### config.mk
export PLATFORM = ihp-sg13g2
export DESIGN_NAME = ram_init_ctrl_flat
export DESIGN_NICKNAME = d
export VERILOG_FILES = /design/src/rtl/ram_init_pkg.sv /design/src/rtl/ram_init_if.sv /design/src/rtl/ram_init_pattern.sv /design/src/rtl/ram_init_ctrl.sv /design/src/flat_wrapper.sv
export SDC_FILE = /design/constraint.sdc
export NUM_CORES = 1
export LEC_CHECK = 0
export BUFFER_PORTS_ARGS = -buffer_cell sg13g2_buf_4
export CORE_UTILIZATION = 39
export DETAILED_ROUTE_END_ITERATION = 8
export PLACE_DENSITY = 0.74
export SLEW_MARGIN = 20
export SYNTH_ARGS = -nofsm -noshare
export SYNTH_HDL_FRONTEND = slang
export SYNTH_SLANG_ARGS = --single-unit
### constraint.sdc
create_clock -name sys_clk -period 1.2 [get_ports sys_clk]
set_input_delay 0.12 -clock sys_clk [delete_from_list [all_inputs] [get_ports sys_clk]]
set_output_delay 0.12 -clock sys_clk [all_outputs]
set_load 0.01 [all_outputs]
### src/rtl/ram_init_pkg.sv
// Shared types, encodings and the fill-pattern function for the RAM initialisation controller.
package ram_init_pkg;

    typedef logic [1:0] state_t;

    localparam state_t ST_IDLE = 2'd0;
    localparam state_t ST_FILL = 2'd1;
    localparam state_t ST_HOLD = 2'd2;
    localparam state_t ST_DONE = 2'd3;

    typedef enum logic [1:0] {
        MODE_CONST = 2'b00,
        MODE_ADDR  = 2'b01,
        MODE_NADDR = 2'b10
    } mode_e;

    // Patterns are built at this width and truncated by the caller, so DATA_WIDTH may not exceed it.
    localparam int PAT_W = 64;

    function automatic logic [PAT_W-1:0] init_pattern(
        input logic [1:0]       mode,
        input logic [PAT_W-1:0] addr,
        input logic [PAT_W-1:0] fill
    );
        case (mode)
            MODE_ADDR:  return addr;
            MODE_NADDR: return ~addr;
            default:    return fill;
        endcase
    endfunction

endpackage

### src/rtl/ram_init_if.sv
// RAM-side write bus driven by the initialisation controller.
interface ram_init_if #(
    parameter int ADDR_WIDTH = 8,
    parameter int DATA_WIDTH = 16
) ();

    logic                  init_we;
    logic [ADDR_WIDTH-1:0] init_addr;
    logic [DATA_WIDTH-1:0] init_data;
    logic                  wr_ready;

    modport master (
        output init_we,
        output init_addr,
        output init_data,
        input  wr_ready
    );

    modport slave (
        input  init_we,
        input  init_addr,
        input  init_data,
        output wr_ready
    );

endinterface

### src/rtl/ram_init_pattern.sv
// Combinational fill-word generator: address (zero-extended/truncated), its inverse, or the constant.
module ram_init_pattern
    import ram_init_pkg::*;
#(
    parameter int               ADDR_WIDTH = 8,
    parameter int               DATA_WIDTH = 16,
    parameter logic [PAT_W-1:0] INIT_VALUE = '0
) (
    input  logic [1:0]            mode,
    input  logic [ADDR_WIDTH-1:0] addr,
    output logic [DATA_WIDTH-1:0] data
);

    assign data = DATA_WIDTH'(init_pattern(mode, PAT_W'(addr), INIT_VALUE));

endmodule

### src/rtl/ram_init_ctrl.sv
// Sweeps every RAM address once with a mode-selected pattern, then holds cfg_rst for RST_HOLD cycles.
module ram_init_ctrl
    import ram_init_pkg::*;
#(
    parameter int               ADDR_WIDTH = 8,
    parameter int               DEPTH      = 256,
    parameter int               DATA_WIDTH = 16,
    parameter logic [PAT_W-1:0] INIT_VALUE = '0,
    parameter int               RST_HOLD   = 10
) (
    input  logic       sys_clk,
    input  logic       sys_rst,
    input  logic       start,
    input  logic [1:0] mode,
    ram_init_if.master ram,
    output logic       busy,
    output logic       done,
    output logic       cfg_rst
);

    localparam logic [ADDR_WIDTH-1:0] LAST_ADDR = ADDR_WIDTH'(DEPTH - 1);
    localparam int                    CNT_W     = (RST_HOLD > 0) ? $clog2(RST_HOLD + 1) : 1;
    localparam logic [CNT_W-1:0]      HOLD_LAST = CNT_W'((RST_HOLD > 0) ? RST_HOLD - 1 : 0);

    state_t                state;
    logic [ADDR_WIDTH-1:0] addr;
    logic [CNT_W-1:0]      hold_cnt;
    logic [1:0]            mode_q;
    logic                  was_done;

    always_ff @(posedge sys_clk) begin
        if (sys_rst) begin
            state    <= ST_IDLE;
            addr     <= '0;
            hold_cnt <= '0;
            mode_q   <= MODE_CONST;
            was_done <= 1'b0;
        end else begin
            was_done <= (state == ST_DONE);
            case (state)
                ST_IDLE: begin
                    mode_q <= mode;
                    addr   <= '0;
                    state  <= ST_FILL;
                end
                ST_FILL: begin
                    // Compare before incrementing so a full 2**ADDR_WIDTH sweep never wraps in FILL.
                    if (ram.wr_ready) begin
                        if (addr == LAST_ADDR) begin
                            addr     <= '0;
                            hold_cnt <= '0;
                            state    <= (RST_HOLD == 0) ? ST_DONE : ST_HOLD;
                        end else begin
                            addr <= addr + 1'b1;
                        end
                    end
                end
                ST_HOLD: begin
                    if (hold_cnt == HOLD_LAST) begin
                        hold_cnt <= '0;
                        state    <= ST_DONE;
                    end else begin
                        hold_cnt <= hold_cnt + 1'b1;
                    end
                end
                default: begin
                    if (start) state <= ST_IDLE;
                end
            endcase
        end
    end

    assign ram.init_we   = (state == ST_FILL);
    assign ram.init_addr = addr;
    assign busy          = (state != ST_DONE);
    assign cfg_rst       = busy;
    assign done          = (state == ST_DONE) && !was_done;

    ram_init_pattern #(
        .ADDR_WIDTH(ADDR_WIDTH),
        .DATA_WIDTH(DATA_WIDTH),
        .INIT_VALUE(INIT_VALUE)
    ) u_pattern (
        .mode(mode_q),
        .addr(addr),
        .data(ram.init_data)
    );

endmodule

### src/flat_wrapper.sv
// flat-port wrapper written by rule: the top's interface ports become plain ports
module ram_init_ctrl_flat import ram_init_pkg::*;
#(
    parameter int               ADDR_WIDTH = 8,
    parameter int               DEPTH      = 256,
    parameter int               DATA_WIDTH = 16,
    parameter logic [PAT_W-1:0] INIT_VALUE = '0,
    parameter int               RST_HOLD   = 10
)
  (sys_clk, sys_rst, start, mode, busy, done, cfg_rst, ram_init_we, ram_init_addr, ram_init_data, ram_wr_ready);
  ram_init_if #(.ADDR_WIDTH(ADDR_WIDTH), .DATA_WIDTH(DATA_WIDTH)) ram_i ();
  input  logic sys_clk;
  input  logic sys_rst;
  input  logic start;
  input  logic [1:0] mode;
  output logic busy;
  output logic done;
  output logic cfg_rst;
  output wire logic [$bits(ram_i.init_we)-1:0] ram_init_we;
  output wire logic [$bits(ram_i.init_addr)-1:0] ram_init_addr;
  output wire logic [$bits(ram_i.init_data)-1:0] ram_init_data;
  input wire logic [$bits(ram_i.wr_ready)-1:0] ram_wr_ready;
  assign ram_init_we = ram_i.init_we;
  assign ram_init_addr = ram_i.init_addr;
  assign ram_init_data = ram_i.init_data;
  assign ram_i.wr_ready = ram_wr_ready;
  ram_init_ctrl #(.ADDR_WIDTH(ADDR_WIDTH), .DEPTH(DEPTH), .DATA_WIDTH(DATA_WIDTH), .INIT_VALUE(INIT_VALUE), .RST_HOLD(RST_HOLD)) u_core (.sys_clk(sys_clk), .sys_rst(sys_rst), .start(start), .mode(mode), .ram(ram_i), .busy(busy), .done(done), .cfg_rst(cfg_rst));
endmodule
==> qor.csv, run 1 <==
stage,metric,value,unit
routing,drc,0,
grt,overflow,0,
routing,wl_metal2,2180,um
setup_path,cpPeakStageDelay,0.20,ns
grt,grt_pass1_vias,1045,
layout,nets,204,
timing,hold_viol_final,0,
floorplanning,die_h,108,um
clock_tree,numCtsBuffers,5,
logic_synthesis,synth-xor-area-share,0.0140,
setup_path,worstSetupEndpointType,primary output,
logic_synthesis,synthFlopType,dfrbpq_1,
setup_path,r2r_setup_slack,0.19,ns
setup_path,crit_fanout,8,
setup_path,critPathLaunchType,flop,
routing,wl_metal3,1820,um
timing,period_needed,1.07,ns
layout,post_route_cells_drive_above_1_share,0.231,
grt,grt_max_degree,9,
floorplanning,core,4930,um^2
logic_synthesis,netlist_area,2070,um^2
power,totalPowerFinal,1180,uW
layout,num_antenna_cells,0,
logic_synthesis,synth_cell_types,31,
setup_path,cp.required,1.08,ns
clock_tree,clockBufferDepth,2,
hold_path,hold_class,in2reg,
grt,grt_pass1_wl,6390,um
clock_tree,cts_setup_buffers,0,
clock_tree,postCtsHoldBufs,0,
timing,setup_ws,0.130,ns
routing,wl,4050,um
setup_path,critPathBufInv,3,
setup_path,crit_slowest_cell,dfrbpq_1,
run_status,status,"finished, final reports clean",
floorplanning,chipWidth,108,um
floorplanning,io_pins,34,
setup_path,crit_path_cell_trace,"nand2b_1, buf_1, inv_1, buf_4",
routing,ant_nets,0,
setup_path,critPathArrivalTime,0.95,ns
setup_path,worstSetupPathType,reg2out,
clock_tree,cts_sinks,17,
grt,antenna_found_initial,0,
setup_path,critPathTopFamily,buffers and inverters,
clock_tree,htree_levels,2,
floorplanning,initial_core_util,0.420,
timing,max_freq,0.934,GHz
logic_synthesis,syn_inst,145,
timing,drv_fanout,0,
logic_synthesis,ys_seq_elements,17,
place,dpl.cell_count,191,
place,place_ws,0.205,ns
floorplanning,dieArea,11600,um^2
layout,syn_to_final_growth,29.4,%
logic_synthesis,synth_compound_gate_area_share,0.164,
logic_synthesis,yosys-top-cells-area,"dfrbpq_1 40%, o21ai_1 6.1%, nand2_1 6.0%",
timing,tightest_slew,0.179,ns
logic_synthesis,yosys_warnings,1,
logic_synthesis,yosysTopAreaCell,dfrbpq_1,
timing,period_share,0.892,
routing,firstDrtPassIters,4,
timing,fin_skew,0.00219,ns
place,post-dp-hpwl,3360,um
power,powerDensity,439,nW/um^2
layout,final_core_util,0.543,
logic_synthesis,synth_comb_area_leader,simple AND/OR/NAND/NOR gates,
run,drv_cap,0,
timing,relSlewSlack,0.929,
routing,wl_metal4,57,um
logic_synthesis,synthDominantCellAreaShare,0.402,
routing,post_drt_via_cell_ratio,5.34,
clock_tree,clockRootBuffer,buf_4,
routing,drt_iter0_drc,66,
logic_synthesis,synth-simple-area-share,0.266,
routing,wire_per_inst,20.4,um
timing,slew_violations,0,
clock_tree,cts_tree,built,
logic_synthesis,synth_area_per_cell,14.3,um^2
logic_synthesis,yosysSeqAreaShare,0.402,
timing,finalSetupTns,0,ns
clock_tree,clk_pin_slew,0.04,ns
floorplanning,tap_cells,0,
place,gp_congestion,0.475,
routing,vias,1062,
layout,final_cells,199,
logic_synthesis,yosys-top-cells-count,"17 x dfrbpq_1, 17 x nand2_1, 16 x nor2_1",
clock_tree,clock_latency,0.18,ns
power,peakVddDrop,6.07,mV
power,power.leakage,0.157,uW
timing,rsz0062_at_grt,false,
grt,grt_use_total,0.0502,
logic_synthesis,synthMuxAreaShare,0.0456,
place,io_buffers,33,
timing,setup_violations,0,
floorplanning,num_rows,18,
## worst register-to-register path: cells and delay by family, from the launching register on
| kind | cells | stage delay [ns] |
|---|---|---|
| AO/OA/AOI/OAI | 1 | 0.06 |
| AND/OR/NAND/NOR | 2 | 0.38 |
| multiplexers | 1 | 0.21 |
| flip-flops | 1 | 0.25 |
## layout by cell type, fill, tap and decap left out, drive strengths merged, types with 2 or more instances in the layout
master	Yosys	layout
nor4	2	2
nand2	18	18
nor3	3	3
or4	2	2
a21o	3	3
a21oi	6	6
buf	15	50
nor2	16	16
and2	4	4
inv	9	12
o21ai	14	14
mux2	5	5
xnor2	2	2
tiehi	1	17
nand3	5	5
nand2b	7	7
nor2b	4	4
dfrbpq	17	17
a22oi	6	6
a221oi	3	3
## metal layers
metal   track usage  up-vias  share of wire
Metal2        0.132      455           0.54
Metal4            0        0          0.014
Metal1            -      588              -
Metal3       0.0759       19           0.45
Metal5            0        -              0
## through the flow
step,instance area (um^2),hold WS (ns)
finish,2680,0.0835
floorplan,2190,0.200
global route,2680,0.0786
CTS,2670,0.0774
global placement,2590,0.272
detailed placement,2590,0.274
## cells by family after synthesis
kind of cell | after synthesis
other | 1
xor gates and xnor gates | 2
buffers and inverters | 24
and+or+nand+nor | 64
muxes | 5
AOI/OAI and AO/OA | 32
DFF | 17
## sequential cells by signal, indices dropped and copies added, names as in the netlist
name	count
u_core.ram.init_addr	8
u_core.was_done	1
u_core.state	2
u_core.mode_q	2
u_core.hold_cnt	4
## power breakdown
part,internal [uW],switching [uW]
Sequential,773,4.10
Combinational,53.3,55.1
Clock,160,131
## repair_timing
action / 4_1_cts / 5_1_grt
endpoints found under the hold margin: 0 / 0
setup endpoints to repair: 0 / 1
resized for setup: 0 / 1
## cell type report
type                       instances  area [um^2]
inverter                           9         50.8
sequential                        17          833
clock inverter                     3         16.3
tie                               17          123
multi-input combinational        103         1020
timing repair buffer              45          566
clock buffer                       5         72.6
fill                             275         2250
## path summary, 6_finish.rpt
kind,from,end,depth (start not counted)
worst max-delay path,u_core.mode_q[1],ram_init_data[15],4
worst min-delay path,sys_rst,u_core.ram.init_addr[6],2
worst max register to register,u_core.ram.init_addr[1],u_core.ram.init_addr[6],4
worst min register to register,u_core.mode_q[0],u_core.mode_q[0],2
(Power assumes the default switching activity.)
==> run 2, diff against run 1 <==
- CORE_UTILIZATION: 39 -> 53
- PLACE_DENSITY: 0.74 -> 0.92
==> qor.csv, run 2 (synthesis results as in run 1) <==
stage,metric,value,unit,change
run_status,status,"finished, final reports clean",,
setup_path,critPathLaunchType,flop,,
routing,vias,1165,,+9.7%
hold_path,min_from,mode[0],,
routing,wire_per_inst,22.2,um,+9.0%
grt,grt_pass1_vias,1092,,+4.5%
layout,final_common_cell,buf_4,,
clock_tree,cts_sinks,17,,unchanged
timing,finalSetupTns,0,ns,unchanged
grt,antenna_found_initial,0,,unchanged
setup_path,cp.required,1.27,ns,+0.19 ns
timing,rsz0062_at_grt,false,,
setup_path,crit_path_cell_trace,"nand3_1, nor3_2, mux2_1, a21oi_2",,
timing,period_share,0.896,,+0.00382
setup_path,timing.rr.start,u_core.ram.init_addr[1],,
layout,largest_register_ffs,8,,unchanged
layout,post_route_cells_drive_above_1_share,0.258,,+0.0264
timing,relSlewSlack,0.931,,+0.00247
layout,syn_to_final_growth,28.2,%,
timing,hold-worst-slack,0.0985,ns,+0.0150 ns
routing,ant_nets,0,,unchanged
routing,post_drt_via_cell_ratio,5.88,,+10%
grt,grt_pass1_wl,7240,um,+13%
timing,period_needed,1.07,ns,+0.00459 ns
timing,slew_violations,0,,unchanged
setup_path,worstSetupPathType,reg2reg,,
grt,grt_use_total,0.0708,,+0.0206
hold_path,holdPathStages,3,,+1
setup_path,crit_slowest_cell,dfrbpq_1,,
floorplanning,chipWidth,97.5,um,-9.6%
run,drv_cap,0,,unchanged
clock_tree,clock_latency,0.19,ns,about the same
routing,firstDrtPassIters,4,,unchanged
layout,num_antenna_cells,0,,unchanged
setup_path,crit_fanout,8,,unchanged
grt,grt_max_degree,9,,unchanged
floorplanning,tap_cells,0,,unchanged
floorplanning,core,3740,um^2,-24%
timing,fin_skew,0.00682,ns,+0.00463 ns
clock_tree,postCtsHoldBufs,0,,unchanged
clock_tree,clk_pin_slew,0.06,ns,+0.02 ns
setup_path,rr_worst_depth,4,,unchanged
timing,tightest_slew,0.173,ns,-0.00620 ns
layout,nets,203,,-0.49%
floorplanning,num_rows,16,,-2
place,post-dp-hpwl,3640,um,+8.3%
place,io_buffers,33,,unchanged
floorplanning,die_h,97.5,um,-9.6%
floorplanning,dieArea,9510,um^2,-18%
routing,wl,4390,um,+8.5%
place,place_ws,0.174,ns,-0.0303 ns
setup_path,reg2reg_to,u_core.ram.init_addr[6],,
setup_path,critPathTopFamily,simple AND/OR/NAND/NOR gates,,
clock_tree,cts_tree,built,,
setup_path,worstSetupEndpointType,flop,,
power,power.leakage,0.0856,uW,-45%
timing,setup_violations,0,,unchanged
setup_path,r2r_setup_slack,0.13,ns,-0.06 ns
routing,drt_iter0_drc,123,,+86%
timing,setup_ws,0.125,ns,-0.00459 ns
setup_path,cpPeakStageDelay,0.28,ns,+0.08 ns
floorplanning,initial_core_util,0.553,,+0.133
hold_path,hold_class,in2reg,,
clock_tree,clockBufferDepth,2,,unchanged
power,peakVddDrop,3.23,mV,-47%
clock_tree,numCtsBuffers,5,,unchanged
layout,final_cell_mix,"33 x buf_4, 17 x dfrbpq_1, 17 x tiehi",,
timing,hold_viol_final,0,,unchanged
place,gp_congestion,0.490,,+3.3%
timing,max_freq,0.930,GHz,-0.43%
setup_path,critPathBufInv,0,,-3
clock_tree,htree_levels,2,,unchanged
grt,overflow,0,,unchanged
setup_path,critPathArrivalTime,1.14,ns,+0.19 ns
routing,drc,0,,unchanged
timing,drv_fanout,0,,unchanged
floorplanning,io_pins,34,,unchanged
clock_tree,cts_setup_buffers,0,,unchanged
clock_tree,clockRootBuffer,buf_2,,
power,powerDensity,415,nW/um^2,-5.6%
hold_path,min_to,u_core.mode_q[0],,
run 2: what timing repair did:
action | in CTS | in global routing
endpoints found under the hold margin | 0 | 0
gates resized for setup | 0 | 6
endpoints found under the setup margin | 0 | 17
run 2: power breakdown:
| group | switching, uW | total (uW) | internal, uW |
|---|---|---|---|
| sequential | 5.39 | 774 | 769 |
| clock | 125 | 215 | 90.1 |
| combinational | 56.9 | 111 | 54.1 |
run 2: routing by layer:
metal | track usage | routed length (um) | vias up
Metal1 | - | - | 588
Metal3 | 0.0941 | 1640 | 75
Metal4 | 0.00212 | 386 | 7
Metal5 | 0 | 60 | -
Metal2 | 0.202 | 2310 | 495
run 2: cell type report:
cell class | instances | area [um^2]
Tie cell | 17 | 123
Clock inverter | 3 | 16.3
Sequential cell | 17 | 833
Timing Repair Buffer | 44 | 564
Clock buffer | 5 | 45.4
Fill cell | 181 | 1090
Multi-Input combinational cell | 103 | 1020
Inverter | 9 | 52.6
run 2: worst max path at each step:
stage / depth (start not counted) / to / start / slack (ns)
finish: 4 / u_core.ram.init_addr[6] / u_core.ram.init_addr[1] / 0.13
global route: 4 / done / u_core.state[0] / 0.03
CTS: 4 / done / u_core.state[1] / 0.03
detailed placement: 4 / u_core.ram.init_addr[6] / u_core.ram.init_addr[1] / 0.17
global placement: 4 / u_core.ram.init_addr[6] / u_core.ram.init_addr[1] / 0.23
floorplan: 5 / u_core.ram.init_addr[6] / u_core.ram.init_addr[1] / 0.23
run 2: stage by stage:
step | instance area (um^2) | utilization | cells | total power (uW)
final | 2650 | 0.709 | 198 | 1100
after detailed placement | 2580 | 0.688 | 190 | 894
after floorplan | 2190 | - | 161 | 842
after CTS | 2640 | 0.705 | 198 | 1110
after global routing | 2650 | 0.709 | 198 | 1150
after global placement | 2580 | 0.688 | 190 | 889
run 2: worst register-to-register path: cells and delay by family (launching register included):
kind / cells / stage delay, ns
AND/OR/NAND/NOR: 2 / 0.39
flip-flops: 1 / 0.28
AO/OA/AOI/OAI: 1 / 0.07
multiplexers: 1 / 0.21
==> run 3, diff against run 2 <==
- GPL_TIMING_DRIVEN: default -> 0
==> qor.csv, run 3 (synthesis results as in run 1) <==
stage,metric,value,unit,change
floorplanning,tap_cells,0,,unchanged
setup_path,worstSetupPathType,reg2reg,,
setup_path,critPathArrivalTime,1.16,ns,+0.02 ns
layout,final_core_util,0.744,,+0.0349
power,powerDensity,400,nW/um^2,-3.5%
place,gp_congestion,0.489,,-0.31%
layout,final_common_cell,buf_4,,
grt,overflow,0,,unchanged
grt,grt_max_degree,9,,unchanged
grt,grt_use_total,0.0700,,-0.000791
floorplanning,chipWidth,97.5,um,unchanged
floorplanning,initial_core_util,0.553,,unchanged
timing,fin_skew,0.00590,ns,-0.000921 ns
setup_path,startpoint,u_core.ram.init_addr[0],,
clock_tree,htree_levels,2,,unchanged
place,dpl.cell_count,200,,+5.3%
timing,hold_viol_final,0,,unchanged
routing,dr.max_layer_used,Metal4,,
layout,post_route_cells_drive_above_1_share,0.269,,+0.0117
clock_tree,cts_sinks,17,,unchanged
clock_tree,clk_pin_slew,0.06,ns,about the same
layout,final_cells,208,,+5.1%
floorplanning,num_rows,16,,unchanged
grt,grt_pass1_vias,1114,,+2.0%
setup_path,r2r_setup_slack,0.11,ns,-0.02 ns
clock_tree,clockRootBuffer,buf_2,,
layout,num_antenna_cells,0,,unchanged
grt,grt_pass1_wl,7190,um,-0.70%
routing,wl,4480,um,+2.0%
timing,drv_fanout,0,,unchanged
power,power.leakage,0.0821,uW,-4.1%
layout,syn_to_final_growth,34.5,%,
run_status,status,"finished, final reports clean",,
layout,largest_register_ffs,8,,unchanged
timing,period_needed,1.09,ns,+0.0158 ns
floorplanning,dieArea,9510,um^2,unchanged
run,drv_cap,0,,unchanged
setup_path,rr_worst_depth,6,,+2
power,totalPowerFinal,1110,uW,+1.2%
timing,slew_violations,0,,unchanged
setup_path,cp.required,1.27,ns,about the same
clock_tree,cts_tree,built,,
place,io_buffers,32,,-3.0%
setup_path,worstSetupEndpointType,flop,,
timing,max_freq,0.917,GHz,-1.4%
timing,finalSetupTns,0,ns,unchanged
clock_tree,clock_latency,0.19,ns,about the same
place,post-dp-hpwl,3650,um,+0.26%
routing,wire_per_inst,21.5,um,-2.9%
routing,firstDrtPassIters,4,,unchanged
setup_path,timing.rr.start,u_core.ram.init_addr[0],,
setup_path,reg2reg_to,u_core.ram.init_addr[6],,
layout,fill_cells,164,,-9.4%
grt,antenna_found_initial,0,,unchanged
timing,setup_violations,0,,unchanged
clock_tree,postCtsHoldBufs,0,,unchanged
floorplanning,io_pins,34,,unchanged
setup_path,crit_fanout,8,,unchanged
floorplanning,core,3740,um^2,unchanged
routing,wl_metal3,1920,um,+17%
floorplanning,die_h,97.5,um,unchanged
routing,vias,1200,,+3.0%
routing,drt_iter0_drc,87,,-29%
routing,ant_nets,0,,unchanged
power,peakVddDrop,3.78,mV,+17%
setup_path,worstSetupEndpoint,u_core.ram.init_addr[6],,
timing,period_share,0.909,,+0.0131
hold_path,hold_class,in2reg,,
clock_tree,clockBufferDepth,2,,unchanged
timing,relSlewSlack,0.928,,-0.00299
setup_path,critPathLaunchType,flop,,
layout,final_cell_mix,"34 x buf_4, 17 x tiehi, 16 x nand2_1, 16 x nor2_1, 16 x dfrbpq_1",,
routing,post_drt_via_cell_ratio,5.77,,-1.9%
timing,tightest_slew,0.180,ns,+0.00750 ns
routing,wl_metal2,2400,um,+4.1%
clock_tree,numCtsBuffers,5,,unchanged
routing,drc,0,,unchanged
routing,wl_metal4,157,um,-59%
layout,nets,213,,+4.9%
timing,rsz0062_at_grt,false,,
## run 3: cell count changes in the layout (fill, tap and decap cells not counted), sizes merged
cell	delta
buf	+10
## run 3: how the worst min path moves through the flow
stage,start,endpoint,slack (ns),depth (start not counted)
after global routing,sys_rst,u_core.ram.init_addr[6],0.01,2
after CTS,sys_rst,u_core.ram.init_addr[6],0.04,2
after global placement,sys_rst,u_core.ram.init_addr[6],0.24,2
after floorplan,start,u_core.state[1],0.20,1
final,sys_rst,u_core.ram.init_addr[6],0.04,2
after detailed placement,sys_rst,u_core.ram.init_addr[6],0.24,2
## run 3: per-layer routing
metal / up-vias / global-route usage
Metal1: 606 / -
Metal2: 542 / 0.194
Metal3: 52 / 0.0988
Metal4: 0 / 0
Metal5: - / 0
## run 3: cell type report
| cell class | count | area [um^2] | share of cell area |
|---|---|---|---|
| multi-input combinational | 103 | 1020 | 0.366 |
| sequential | 17 | 835 | 0.300 |
| buffer | 15 | 167 | 0.0599 |
| clock inverter | 3 | 16.3 | 0.00586 |
| timing repair buffer | 39 | 526 | 0.189 |
| tie | 17 | 123 | 0.0443 |
| clock buffer | 5 | 45.4 | 0.0163 |
| inverter | 9 | 52.6 | 0.0189 |
## run 3: where the power goes
| group | internal [uW] | switching, uW | total [uW] |
|---|---|---|---|
| Combinational | 63.1 | 58.9 | 122 |
| Sequential | 769 | 5.44 | 775 |
| Clock | 90.1 | 128 | 218 |
| Total | 922 | 192 | 1110 |
## run 3: stage by stage
step	hold WS [ns]	worst slack, ns	area, um^2
after floorplan	0.200	0.228	2190
after global placement	0.244	0.191	2650
after detailed placement	0.243	0.0890	2700
after CTS	0.0360	0.0198	2770
after global routing	0.0140	0.00264	2790
final	0.0444	0.110	2790
## run 3: critical path, cell delays in order (launching register included)
cell and delay (ns):
dfrbpq_1 0.20, buf_2 0.12, nand3_1 0.09, buf_4 0.11, nor3_2 0.17, mux2_1 0.21, a21oi_2 0.06
## run 3: timing repair
action                                  4_1_cts  5_1_grt
endpoints found under the setup margin        9       27
endpoints found under the hold margin         0        0
gates resized for setup                       2        6
setup buffers                                 0        0
cloned                                        0        0
